`config.mk`:
```
export PLATFORM = ihp-sg13g2
export DESIGN_NAME = seven_segment_time_decoder_flat
export DESIGN_NICKNAME = d
export VERILOG_FILES = /design/src/rtl/seven_segment_time_decoder_if.sv /design/src/rtl/seven_segment_time_decoder.sv /design/src/flat_wrapper.sv
export SDC_FILE = /design/constraint.sdc
export NUM_CORES = 1
export LEC_CHECK = 0
export ABC_CLOCK_PERIOD_IN_PS = 1500
export BUFFER_PORTS_ARGS = -buffer_cell sg13g2_buf_2
export CORE_MARGIN = 30
export CORE_UTILIZATION = 30
export CTS_BUF_LIST = sg13g2_buf_16
export CTS_CLUSTER_SIZE = 5
export DETAILED_ROUTE_END_ITERATION = 10
export MAX_ROUTING_LAYER = Metal4
export SLEW_MARGIN = 5
export SYNTH_ARGS = -nofsm -noshare
export SYNTH_HDL_FRONTEND = slang
export SYNTH_SLANG_ARGS = --single-unit
```
`constraint.sdc`:
```
create_clock -name clk -period 1.5 [get_ports clk]
set_input_delay 0.3 -clock clk [delete_from_list [all_inputs] [get_ports clk]]
set_output_delay 0.3 -clock clk [all_outputs]
set_load 0.01 [all_outputs]
```
`src/rtl/seven_segment_time_decoder_if.sv`:
```
// Bundle between the elapsed-time counter and the HEX digit driver.
//   i_value    : seconds count from the timer (0..63)
//   i_paused   : timer paused, digits blink
//   i_blank    : force both digits dark
//   o_seg_tens : tens digit, {g,f,e,d,c,b,a}, active-low
//   o_seg_ones : ones digit, {g,f,e,d,c,b,a}, active-low
//   o_busy     : binary->BCD conversion in progress
// master = timer side (drives the value), slave = the decoder.
interface seven_segment_time_decoder_if;
    logic [5:0] i_value;
    logic       i_paused;
    logic       i_blank;
    logic [6:0] o_seg_tens;
    logic [6:0] o_seg_ones;
    logic       o_busy;

    modport master (
        output i_value, i_paused, i_blank,
        input  o_seg_tens, o_seg_ones, o_busy
    );

    modport slave (
        input  i_value, i_paused, i_blank,
        output o_seg_tens, o_seg_ones, o_busy
    );
endinterface

```
`src/rtl/seven_segment_time_decoder.sv`:
```
// Drives two 7-segment digits (tens, ones) from the 6-bit seconds value.
// Binary->BCD conversion is sequential shift-add-3, one bit per clock, and is
// only started when the value differs from the last converted one. Digits blink
// while the timer is paused and can be forced dark.
// Ports:
//   clk   : system clock
//   rst_n : asynchronous, active-low reset
//   bus   : seven_segment_time_decoder_if.slave (value/pause/blank in,
//           segment digits and busy out)
// Parameters:
//   BLINK_CYCLES : clk cycles per blink half-period (>= 1)
//   LZ_SUPPRESS  : 1 blanks the tens digit when it is 0
module seven_segment_time_decoder #(
    parameter int BLINK_CYCLES = 6000000,
    parameter bit LZ_SUPPRESS  = 1'b0
) (
    input  logic                          clk,
    input  logic                          rst_n,
    seven_segment_time_decoder_if.slave   bus
);

    localparam logic [1:0] S_IDLE  = 2'd0;
    localparam logic [1:0] S_SHIFT = 2'd1;
    localparam logic [1:0] S_DONE  = 2'd2;

    localparam int CNT_W = (BLINK_CYCLES > 1) ? $clog2(BLINK_CYCLES) : 1;
    localparam logic [CNT_W-1:0] CNT_MAX = CNT_W'(BLINK_CYCLES - 1);

    localparam logic [6:0] SEG_DARK = 7'h7F;
    localparam logic [6:0] SEG_ZERO = 7'b1000000;

    logic [1:0]       state_reg;
    logic [5:0]       last_reg;
    logic [5:0]       cap_reg;
    // [13:10] tens BCD, [9:6] ones BCD, [5:0] binary bits still to shift in
    logic [13:0]      shift_reg;
    logic [13:0]      shift_adj;
    logic [2:0]       bit_cnt_reg;
    logic [3:0]       tens_reg;
    logic [3:0]       ones_reg;
    logic             blink_on_reg;
    logic [CNT_W-1:0] blink_cnt_reg;
    logic [6:0]       seg_tens_reg;
    logic [6:0]       seg_ones_reg;
    logic [6:0]       seg_tens_next;
    logic [6:0]       seg_ones_next;

    function automatic logic [6:0] seg_decode(input logic [3:0] d);
        case (d)
            4'd0:    return 7'b1000000;
            4'd1:    return 7'b1111001;
            4'd2:    return 7'b0100100;
            4'd3:    return 7'b0110000;
            4'd4:    return 7'b0011001;
            4'd5:    return 7'b0010010;
            4'd6:    return 7'b0000010;
            4'd7:    return 7'b1111000;
            4'd8:    return 7'b0000000;
            4'd9:    return 7'b0010000;
            default: return 7'b1111111;
        endcase
    endfunction

    // Add-3 correction on each BCD nibble before the shift.
    always_comb begin
        shift_adj = shift_reg;
        if (shift_reg[13:10] >= 4'd5) shift_adj[13:10] = shift_reg[13:10] + 4'd3;
        if (shift_reg[9:6]   >= 4'd5) shift_adj[9:6]   = shift_reg[9:6]   + 4'd3;
    end

    // Conversion FSM. A change arriving mid-conversion is picked up on the
    // next IDLE compare against last_reg, so the display always settles.
    always_ff @(posedge clk or negedge rst_n) begin
        if (!rst_n) begin
            state_reg   <= S_IDLE;
            last_reg    <= 6'd0;
            cap_reg     <= 6'd0;
            shift_reg   <= 14'd0;
            bit_cnt_reg <= 3'd0;
            tens_reg    <= 4'd0;
            ones_reg    <= 4'd0;
        end else begin
            case (state_reg)
                S_IDLE: begin
                    if (bus.i_value != last_reg) begin
                        shift_reg   <= {8'd0, bus.i_value};
                        cap_reg     <= bus.i_value;
                        bit_cnt_reg <= 3'd0;
                        state_reg   <= S_SHIFT;
                    end
                end
                S_SHIFT: begin
                    shift_reg   <= {shift_adj[12:0], 1'b0};
                    bit_cnt_reg <= bit_cnt_reg + 3'd1;
                    if (bit_cnt_reg == 3'd5) state_reg <= S_DONE;
                end
                S_DONE: begin
                    tens_reg  <= shift_reg[13:10];
                    ones_reg  <= shift_reg[9:6];
                    last_reg  <= cap_reg;
                    state_reg <= S_IDLE;
                end
                default: state_reg <= S_IDLE;
            endcase
        end
    end

    // Blink phase: toggles every BLINK_CYCLES clocks while paused, forced lit otherwise.
    always_ff @(posedge clk or negedge rst_n) begin
        if (!rst_n) begin
            blink_cnt_reg <= '0;
            blink_on_reg  <= 1'b1;
        end else if (!bus.i_paused) begin
            blink_cnt_reg <= '0;
            blink_on_reg  <= 1'b1;
        end else if (blink_cnt_reg == CNT_MAX) begin
            blink_cnt_reg <= '0;
            blink_on_reg  <= ~blink_on_reg;
        end else begin
            blink_cnt_reg <= blink_cnt_reg + CNT_W'(1);
        end
    end

    // Per-digit decode: index 0 = ones, 1 = tens.
    logic [3:0] digit     [2];
    logic [6:0] digit_seg [2];
    assign digit[0] = ones_reg;
    assign digit[1] = tens_reg;

    genvar gi;
    generate
        for (gi = 0; gi < 2; gi++) begin : g_decode
            assign digit_seg[gi] = seg_decode(digit[gi]);
        end
    endgenerate

    always_comb begin
        seg_tens_next = digit_seg[1];
        seg_ones_next = digit_seg[0];
        if (bus.i_blank || !blink_on_reg) begin
            seg_tens_next = SEG_DARK;
            seg_ones_next = SEG_DARK;
        end else if (LZ_SUPPRESS && (tens_reg == 4'd0)) begin
            seg_tens_next = SEG_DARK;
        end
    end

    always_ff @(posedge clk or negedge rst_n) begin
        if (!rst_n) begin
            seg_tens_reg <= LZ_SUPPRESS ? SEG_DARK : SEG_ZERO;
            seg_ones_reg <= SEG_ZERO;
        end else begin
            seg_tens_reg <= seg_tens_next;
            seg_ones_reg <= seg_ones_next;
        end
    end

    assign bus.o_seg_tens = seg_tens_reg;
    assign bus.o_seg_ones = seg_ones_reg;
    assign bus.o_busy     = (state_reg != S_IDLE);

endmodule

```
`src/flat_wrapper.sv`:
```
// flat-port wrapper written by rule: the top's interface ports become plain ports
module seven_segment_time_decoder_flat 
#(
    parameter int BLINK_CYCLES = 6000000,
    parameter bit LZ_SUPPRESS  = 1'b0
)
  (clk, rst_n, bus_i_value, bus_i_paused, bus_i_blank, bus_o_seg_tens, bus_o_seg_ones, bus_o_busy);
  seven_segment_time_decoder_if bus_i ();
  input  logic clk;
  input  logic rst_n;
  input wire logic [$bits(bus_i.i_value)-1:0] bus_i_value;
  input wire logic [$bits(bus_i.i_paused)-1:0] bus_i_paused;
  input wire logic [$bits(bus_i.i_blank)-1:0] bus_i_blank;
  output wire logic [$bits(bus_i.o_seg_tens)-1:0] bus_o_seg_tens;
  output wire logic [$bits(bus_i.o_seg_ones)-1:0] bus_o_seg_ones;
  output wire logic [$bits(bus_i.o_busy)-1:0] bus_o_busy;
  assign bus_i.i_value = bus_i_value;
  assign bus_i.i_paused = bus_i_paused;
  assign bus_i.i_blank = bus_i_blank;
  assign bus_o_seg_tens = bus_i.o_seg_tens;
  assign bus_o_seg_ones = bus_i.o_seg_ones;
  assign bus_o_busy = bus_i.o_busy;
  seven_segment_time_decoder #(.BLINK_CYCLES(BLINK_CYCLES), .LZ_SUPPRESS(LZ_SUPPRESS)) u_core (.clk(clk), .rst_n(rst_n), .bus(bus_i));
endmodule
```
==> results_dict.tcl, run 1 <==
set metrics [dict create \
    outcome "finished with violations" \
    violations "max-fanout violations" \
    numClockSinks 77 \
    hold_path_class "input port to flip-flop" \
    comb_power_share_pct 19.1 \
    setup-violations-final 0 \
    layout_common_cells "dfrbpq_1 (77), nor2_1 (32), buf_1 (32)" \
    cts_tree "built" \
    dieArea_um2 44300 \
    final_max_slew_viol_count 0 \
    syn_to_final_growth_pct 16.5 \
    drt-pass1-iter-count 4 \
    fin_crit_sh_pct 87.2 \
    path_class "flip-flop to flip-flop" \
    drive_gt1_share_pct 11.1 \
    post-cts-setup-buffers 0 \
    postCtsResizedCells 0 \
    h-tree-depth 4 \
    cp.required_ns 1.59 \
    num_tap_cells 0 \
    power_density_nw_per_um2 968 \
    drv_fanout 1 \
    grt_max_degree 17 \
    rows 39 \
    initial_core_util_pct 30.7 \
    seq_area_frac_synth_pct 55.6 \
    coreArea_um2 22100 \
    place_congestion 0.633 \
    holdWs_ns 0.284 \
    yosys_warnings 1 \
    cp-start-kind "flip-flop" \
    layout_commonest_cell "dfrbpq_1" \
    clock_path_buffers 2 \
    synth_cells 381 \
    clock_skew_ns 0.00721 \
    routedWlPerCell_um 22.9 \
    die_x_um 210 \
    path_cells "nand4_1 > buf_1 > nor4_2 > buf_1 > nand4_1 > xor2_1 > nor2_2" \
    period_needed_ns 1.31 \
    ys_types 26 \
    path_delay_family "simple AND/OR/NAND/NOR gates" \
    end_kind "flip-flop" \
    p_sw_share_pct 21.7 \
    fin_nets 450 \
    relSlewSlack_pct 89.5 \
    ir_drop_mv 7.96 \
    max_freq_ghz 0.764 \
    worst_pin_slew_ns 0.264 \
    critPathArrivalTime_ns 1.39 \
    p_int_w 0.00599 \
    grt_pass1_wl_mm 16.9 \
    clk_pin_slew_ns 0.02 \
    synth_seq_cells 77 \
    final_antenna_net_count 0 \
    hold_viol 0 \
    syn_area_um2 6790 \
    grt_pass1_vias 2800 \
    p_switching_w 0.00166 \
    pwr-share-seq_pct 51.0 \
    power.clock.fraction_pct 29.9 \
    rsz0062_at_grt "no" \
    syn_nets 391 \
    yosysTopAreaCell "dfrbpq_1" \
    io_buffers 24 \
    cts_root_buf "buf_16" \
    num_vias 2728 \
    clkLatencyLatePin_ns 0.21 \
    tns_ns 0 \
    antenna_found_initial 0 \
    path_buf_inv 2 \
    fill_cells 1380 \
    placedCellCount 421 \
    synth_top_area_share_pct 55.6 \
    grt-ovfl-total 0 \
    crit_fanout 8 \
    grt_use_total_pct 4.47 \
    cts_buffers 17 \
    io_pins 25 \
    p_leak_nw 936 \
    drt-initial-drc-count 77 \
    antenna_cells 0 \
    final_cell_count_no_fill 441 \
    die_h_um 210 \
    cp_slowest_stage_delay_ns 0.22 \
    drc 0 \
    synth_area_leaders "dfrbpq_1 (56%), mux2_1 (4.8%), o21ai_1 (4.0%)" \
    largest_reg_flops 23 \
    wl_mm 10.1 \
    place_hpwl_mm 7.65 \
    avgSynthCellArea_um2 17.8 \
    cp_slowest_cell "dfrbpq_1" \
    maxCapViolations 0 \
    routed_via_density 6.19 \
    ctsHoldBuffers 0 \
]
cell families after synthesis:
family	synth area share (%)
muxes	4.81
and+or+nand+nor	20.6
AOI/OAI and AO/OA	9.08
xor gates and xnor gates	6.20
buffers and inverters	3.69
DFF	55.6
final cells by class:
cell class | instances | area, um2 | share of cell area, %
Timing Repair Buffer | 61 | 510 | 6.44
Inverter | 14 | 76.2 | 0.963
Clock inverter | 3 | 16.3 | 0.206
Sequential cell | 77 | 3770 | 47.7
Multi-Input combinational cell | 269 | 2770 | 35.0
Clock buffer | 17 | 771 | 9.75
routing by layer:
metal / vias to the layer above / wire, um / GRT usage (%)
Metal5: - / 0 / -
Metal4: 0 / 172 / 0
Metal3: 44 / 4690 / 5.58
Metal1: 1471 / - / -
Metal2: 1213 / 5240 / 7.54
cells in the mapped netlist:
cell and instances:
xor2_1 14, mux2_1 18, nand2b_1 17, a221oi_1 2, and3_1 3, a21oi_1 17, nand3_1 14, buf_1 18
buf_4 3, dfrbpq_1 77, inv_1 14, or4_1 1, nor3_1 5, or2_1 5, nor2b_1 16, nor2_2 1
nand2_1 30, nor4_2 2, nor2_1 32, and2_1 18, a22oi_1 9, xnor2_1 15, nor4_1 6, o21ai_1 30
nand4_1 9, a21o_1 5
metrics by stage:
stage	cell area [um2]	worst slack, ns	total power [W]	util [%]
2_1_floorplan	6790	0.282	0.00493	-
3_3_place_gp	7120	0.100	0.00534	32.3
3_5_place_dp	7120	0.0487	0.00540	32.3
4_1_cts	7910	0.186	0.00772	35.8
5_1_grt	7910	0.0970	0.00802	35.8
6_report	7910	0.192	0.00766	35.8
final timing paths:
kind	from	end	slack, ns	cells past startpoint
setup / recovery	u_core.blink_cnt_reg[1]	u_core.blink_cnt_reg[20]	0.19	7
hold / removal	bus_i_value[3]	u_core.shift_reg[3]	0.28	3
setup reg to reg	u_core.blink_cnt_reg[1]	u_core.blink_cnt_reg[20]	0.19	7
hold reg to reg	u_core.tens_reg[3]	u_core.tens_reg[3]	0.29	2
max in group asynchronous	rst_n	u_core.bit_cnt_reg[1]	0.73	3
min in group asynchronous	rst_n	u_core.blink_cnt_reg[5]	0.34	1
worst register-to-register path, stage by stage, from the launching register on:
cell and delay [ns]:
dfrbpq_1 0.22, nand4_1 0.12, buf_1 0.16, nor4_2 0.16, buf_1 0.19, nand4_1 0.16
xor2_1 0.13, nor2_2 0.06
power by group through the flow:
| stage | Clock, W | Sequential (W) | Combinational, W |
|---|---|---|---|
| 2_1_floorplan | 0 | 0.00384 | 0.00109 |
| 3_5_place_dp | 0 | 0.00393 | 0.00147 |
| 4_1_cts | 0.00233 | 0.00391 | 0.00148 |
| 6_report | 0.00229 | 0.00391 | 0.00147 |
| 3_3_place_gp | 0 | 0.00392 | 0.00143 |
| 5_1_grt | 0.00241 | 0.00397 | 0.00164 |
(Power assumes the default switching activity.)
==> run 2, diff against run 1 <==
--- a/config.mk
+++ b/config.mk
@@ -7,12 +7,14 @@
 export LEC_CHECK = 0
 export ABC_CLOCK_PERIOD_IN_PS = 1500
 export BUFFER_PORTS_ARGS = -buffer_cell sg13g2_buf_2
+export CORE_ASPECT_RATIO = 1.5
 export CORE_MARGIN = 30
-export CORE_UTILIZATION = 30
+export CORE_UTILIZATION = 33
 export CTS_BUF_LIST = sg13g2_buf_16
 export CTS_CLUSTER_SIZE = 5
 export DETAILED_ROUTE_END_ITERATION = 10
 export MAX_ROUTING_LAYER = Metal4
+export PLACE_DENSITY_LB_ADDON = 0.1
 export SLEW_MARGIN = 5
 export SYNTH_ARGS = -nofsm -noshare
 export SYNTH_HDL_FRONTEND = slang
==> run 2 against run 1 <==
The run still ends with max-fanout violations unresolved. Global-route usage up 0.87 points. Flip-flop and latch count unchanged. Clock power about the same. Die area down 5.7%. Wire length up 8.7%. Register-to-register slack about the same. Final cell count up 0.45%. Core utilization up 3.3 points. Maximum frequency up 0.29%. Critical endpoint is now u_core.blink_cnt_reg[16]. Largest cell class unchanged.
==> results_dict.tcl, run 2 (same netlist as run 1, synthesis figures left out) <==
set metrics [dict create \
    outcome "finished with violations" \
    violations "max-fanout violations" \
    postCtsResizedCells 0 \
    wl_mm 11.0 \
    hold_depth 3 \
    h-tree-depth 4 \
    num_tap_cells 0 \
    finish.utilization_pct 39.2 \
    drt-initial-drc-count 81 \
    clock_path_buffers 2 \
    ir_drop_mv 8.50 \
    route.metal3.wl_mm 4.67 \
    grt_pass1_vias 2817 \
    cp-start-kind "flip-flop" \
    clock_skew_ns 0.00649 \
    maxCapViolations 0 \
    layout_commonest_cell "dfrbpq_1" \
    ctsHoldBuffers 0 \
    final_area_um2 7940 \
    fin_nets 452 \
    die_x_um 177 \
    io_buffers 24 \
    fill_cells 1268 \
    num_vias 2669 \
    largest_reg_flops 23 \
    relSlewSlack_pct 87.5 \
    dieArea_um2 41700 \
    p_leak_nw 817 \
    syn_to_final_growth_pct 17.0 \
    final_max_slew_viol_count 0 \
    layout_common_cells "dfrbpq_1 (77), buf_1 (33), nor2_1 (32)" \
    antenna_found_initial 0 \
    grt_max_degree 17 \
    critPathArrivalTime_ns 1.40 \
    hold_path_class "input port to flip-flop" \
    place_hpwl_mm 8.32 \
    cts_buffers 17 \
    rsz0062_at_grt "no" \
    setup-violations-final 0 \
    die_h_um 236 \
    drt-pass1-iter-count 4 \
    clk_pin_slew_ns 0.02 \
    drc 0 \
    power_density_nw_per_um2 965 \
    routed_via_density 6.02 \
    worst-r2r-cell-count 7 \
    max_freq_ghz 0.767 \
    drv_fanout 1 \
    numClockSinks 77 \
    cts_root_buf "buf_16" \
    highest_layer "Metal4" \
    worst_pin_slew_ns 0.313 \
    grt-ovfl-total 0 \
    place_congestion 0.601 \
    drive_gt1_share_pct 11.3 \
    grt_use_total_pct 5.34 \
    antenna_cells 0 \
    tns_ns 0 \
    post-cts-setup-buffers 0 \
    metal2_length_mm 6.27 \
    cts_tree "built" \
    initial_core_util_pct 33.5 \
    rows 46 \
    coreArea_um2 20300 \
    hold_viol 0 \
    wl_metal4_um 51 \
    clkLatencyLatePin_ns 0.21 \
    grt_pass1_wl_mm 18.0 \
    io_pins 25 \
    period_needed_ns 1.30 \
    fin_crit_sh_pct 87.0 \
    routedWlPerCell_um 24.8 \
    path_class "flip-flop to flip-flop" \
    end_kind "flip-flop" \
    final_antenna_net_count 0 \
    placed_cell_area_um2 7150 \
    crit_fanout 7 \
    cp.required_ns 1.59 \
]
run 2: routing by layer:
layer,vias up,global-route usage [%]
Metal3,18,5.71
Metal5,-,-
Metal1,1475,-
Metal4,0,0
Metal2,1176,10.2
run 2: area by class of cell:
type	instances	area [um2]	share of cell area, %
sequential	77	3770	47.5
multi-input combinational	269	2770	34.8
clock buffer	17	771	9.71
timing repair buffer	63	541	6.81
inverter	14	76.2	0.960
clock inverter	3	16.3	0.206
run 2: path summary, 6_finish.rpt:
kind / slack, ns / end / start
setup reg to reg: 0.20 / u_core.blink_cnt_reg[16] / u_core.blink_cnt_reg[1]
setup / recovery: 0.20 / u_core.blink_cnt_reg[16] / u_core.blink_cnt_reg[1]
hold / removal: 0.28 / u_core.shift_reg[4] / bus_i_value[4]
hold reg to reg: 0.29 / u_core.tens_reg[3] / u_core.tens_reg[3]
max in group asynchronous: 0.76 / u_core.last_reg[3] / rst_n
min in group asynchronous: 0.36 / u_core.last_reg[5] / rst_n
run 2: critical path, stage by stage, from the launching register on:
cell and delay [ns]:
dfrbpq_1 0.21, nand4_1 0.11, buf_1 0.16, nor4_2 0.32
buf_1 0.16, nand2_1 0.07, xor2_1 0.10, nor2_1 0.05
run 2: per-stage QoR:
| stage | hold WS [ns] | instances | power [W] | setup slack, ns |
|---|---|---|---|---|
| floorplan | 0.274 | 381 | 0.00493 | 0.282 |
| global placement | 0.283 | 423 | 0.00541 | 0.123 |
| detailed placement | 0.289 | 423 | 0.00542 | 0.0695 |
| CTS | 0.261 | 443 | 0.00775 | 0.171 |
| global route | 0.275 | 443 | 0.00806 | 0.0294 |
| finish | 0.282 | 443 | 0.00766 | 0.196 |
run 2: power breakdown:
part | internal (W) | switching (W) | total (W)
Clock | 0.00164 | 0.000663 | 0.00230
Sequential | 0.00362 | 0.000277 | 0.00390
Combinational | 0.000735 | 0.000728 | 0.00146
==> run 3, diff against run 2 <==
--- a/config.mk
+++ b/config.mk
@@ -7,7 +7,7 @@
 export LEC_CHECK = 0
 export ABC_CLOCK_PERIOD_IN_PS = 1500
 export BUFFER_PORTS_ARGS = -buffer_cell sg13g2_buf_2
-export CORE_ASPECT_RATIO = 1.5
+export CORE_ASPECT_RATIO = 0.6
 export CORE_MARGIN = 30
 export CORE_UTILIZATION = 33
 export CTS_BUF_LIST = sg13g2_buf_16
==> run 3 against run 2 <==
The flow still finishes with violations (max-fanout violations). Sequential power about the same. Wire length increased by 2.5%. Power increased by 0.60%. Hold slack got worse by 0.011 ns. Die area increased by 0.50%. Final area increased by 0.37%. Final cell count increased by 1.1%. Register-to-register slack about the same. Largest cell class unchanged. Largest power group unchanged. Highest routed layer unchanged.
==> results_dict.tcl, run 3 (same netlist as run 1, synthesis figures left out) <==
set metrics [dict create \
    outcome "finished with violations" \
    violations "max-fanout violations" \
    crit_start "u_core.last_reg[1]" \
    drive_gt1_share_pct 11.4 \
    io_pins 25 \
    drv_fanout 1 \
    clk_pin_slew_ns 0.02 \
    place_congestion 0.587 \
    rrSetupSlack_ns 0.20 \
    layout_common_cells "dfrbpq_1 (77), buf_1 (37), nor2_1 (32)" \
    critPathArrivalTime_ns 1.39 \
    die_h_um 171 \
    syn_to_final_growth_pct 17.4 \
    cp.required_ns 1.59 \
    holdWs_ns 0.271 \
    crit_fanout 7 \
    clkLatencyLatePin_ns 0.22 \
    cp-start-kind "flip-flop" \
    grt-ovfl-total 0 \
    pwr-share-seq_pct 50.6 \
    worst-r2r-cell-count 7 \
    r2r_end "u_core.shift_reg[1]" \
    cts_root_buf "buf_16" \
    grt_pass1_wl_mm 18.2 \
    max_freq_ghz 0.769 \
    place_ws_ns 0.0400 \
    final_area_um2 7970 \
    fin_nets 457 \
    p_switching_w 0.00171 \
    grt_pass1_vias 2993 \
    rsz0062_at_grt "no" \
    cts_tree "built" \
    largest_reg_flops 23 \
    drc 0 \
    final_antenna_net_count 0 \
    wl_mm 11.3 \
    initial_core_util_pct 33.5 \
    maxCapViolations 0 \
    io_buffers 24 \
    cp_slowest_stage_delay_ns 0.21 \
    final_max_slew_viol_count 0 \
    ir_drop_mv 15.9 \
    num_tap_cells 0 \
    hold_path_class "input port to flip-flop" \
    period_needed_ns 1.30 \
    grt_use_total_pct 5.27 \
    antenna_found_initial 0 \
    power.clock.fraction_pct 30.0 \
    h-tree-depth 4 \
    end_kind "flip-flop" \
    die_x_um 245 \
    comb_power_share_pct 19.4 \
    fill_cells 1258 \
    clock_skew_ns 0.0130 \
    ctsHoldBuffers 0 \
    crit_end "u_core.shift_reg[1]" \
    path_class "flip-flop to flip-flop" \
    routed_via_density 6.02 \
    drt-pass1-iter-count 4 \
    layout_commonest_cell "dfrbpq_1" \
    setup-violations-final 0 \
    tns_ns 0 \
    routedWlPerCell_um 25.1 \
    p_leak_nw 814 \
    antenna_cells 0 \
    drt-initial-drc-count 125 \
    num_vias 2698 \
    place_hpwl_mm 8.35 \
    crit-reg2reg-launch "u_core.last_reg[1]" \
    numClockSinks 77 \
    relSlewSlack_pct 88.1 \
    placed_cell_area_um2 7180 \
    cts_buffers 17 \
    clock_path_buffers 2 \
    coreArea_um2 20300 \
    worst_path_most_repeated_cell "buf_1" \
    cp_slowest_cell "nand3_1" \
    path_cells "xor2_1 > nor4_1 > nand3_1 > buf_1 > buf_1 > o21ai_1 > nand2b_1" \
    power_density_nw_per_um2 967 \
    fin_ws_ns 0.200 \
    hold_viol 0 \
    dieArea_um2 41900 \
    rows 29 \
    p_sw_share_pct 22.1 \
    worst_pin_slew_ns 0.298 \
    grt_max_degree 17 \
    fin_crit_sh_pct 86.7 \
    p_int_w 0.00600 \
]
==> run 3: cell count changes in the layout (fill, tap and decap cells not counted), sizes merged <==
cell	delta
buf	+5
==> run 3: how the worst min path moves through the flow <==
stage,cells past startpoint,slack (ns),end,startpoint
5_1_grt,2,0.23,u_core.blink_on_reg,bus_i_paused
3_3_place_gp,2,0.29,u_core.tens_reg[3],u_core.tens_reg[3]
4_1_cts,2,0.26,u_core.blink_on_reg,bus_i_paused
3_5_place_dp,2,0.30,u_core.tens_reg[3],u_core.tens_reg[3]
2_1_floorplan,1,0.27,u_core.blink_cnt_reg[0],u_core.blink_cnt_reg[0]
6_report,2,0.27,u_core.blink_on_reg,bus_i_paused
==> run 3: worst max-delay path, delay by kind of cell (launching register included) <==
kind,cells,cell delay [ns]
compound gates,1,0.10
xor+xnor,1,0.10
buf+inv,2,0.30
flops,1,0.19
simple gates,3,0.49
==> run 3: what timing repair did <==
| action | 4_1_cts | 5_1_grt |
|---|---|---|
| gates resized for setup | 0 | 1 |
| setup buffers | 0 | 0 |
| setup endpoints to repair | 0 | 2 |
==> run 3: per-stage QoR <==
stage | util [%] | total power (W) | std cells
finish | 39.3 | 0.00771 | 448
floorplan | - | 0.00493 | 381
CTS | 39.3 | 0.00779 | 448
detailed placement | 35.5 | 0.00544 | 428
global route | 39.3 | 0.00808 | 448
global placement | 35.5 | 0.00543 | 428
==> run 3: metal layers <==
layer   routed length (um)  global-route usage [%]  vias to the layer above
Metal5                   0                       -                        -
Metal4                  91                       0                        0
Metal3                5800                    7.03                       16
Metal2                5370                    8.22                     1202
Metal1                   -                       -                     1480
==> run 3: final cells by class <==
type                            count  area, um2  area share (%)
Clock buffer                       17        771            9.67
Inverter                           14       76.2           0.956
Multi-Input combinational cell    269       2770            34.7
Timing Repair Buffer               68        570            7.15
Clock inverter                      3       16.3           0.205
Sequential cell                    77       3770            47.3
==> run 3: power by group through the flow <==
stage | clock network, W | registers [W] | logic, W
floorplan | 0 | 0.00384 | 0.00109
global placement | 0 | 0.00393 | 0.00150
detailed placement | 0 | 0.00393 | 0.00151
CTS | 0.00236 | 0.00391 | 0.00152
global route | 0.00243 | 0.00396 | 0.00169
finish | 0.00231 | 0.00390 | 0.00150
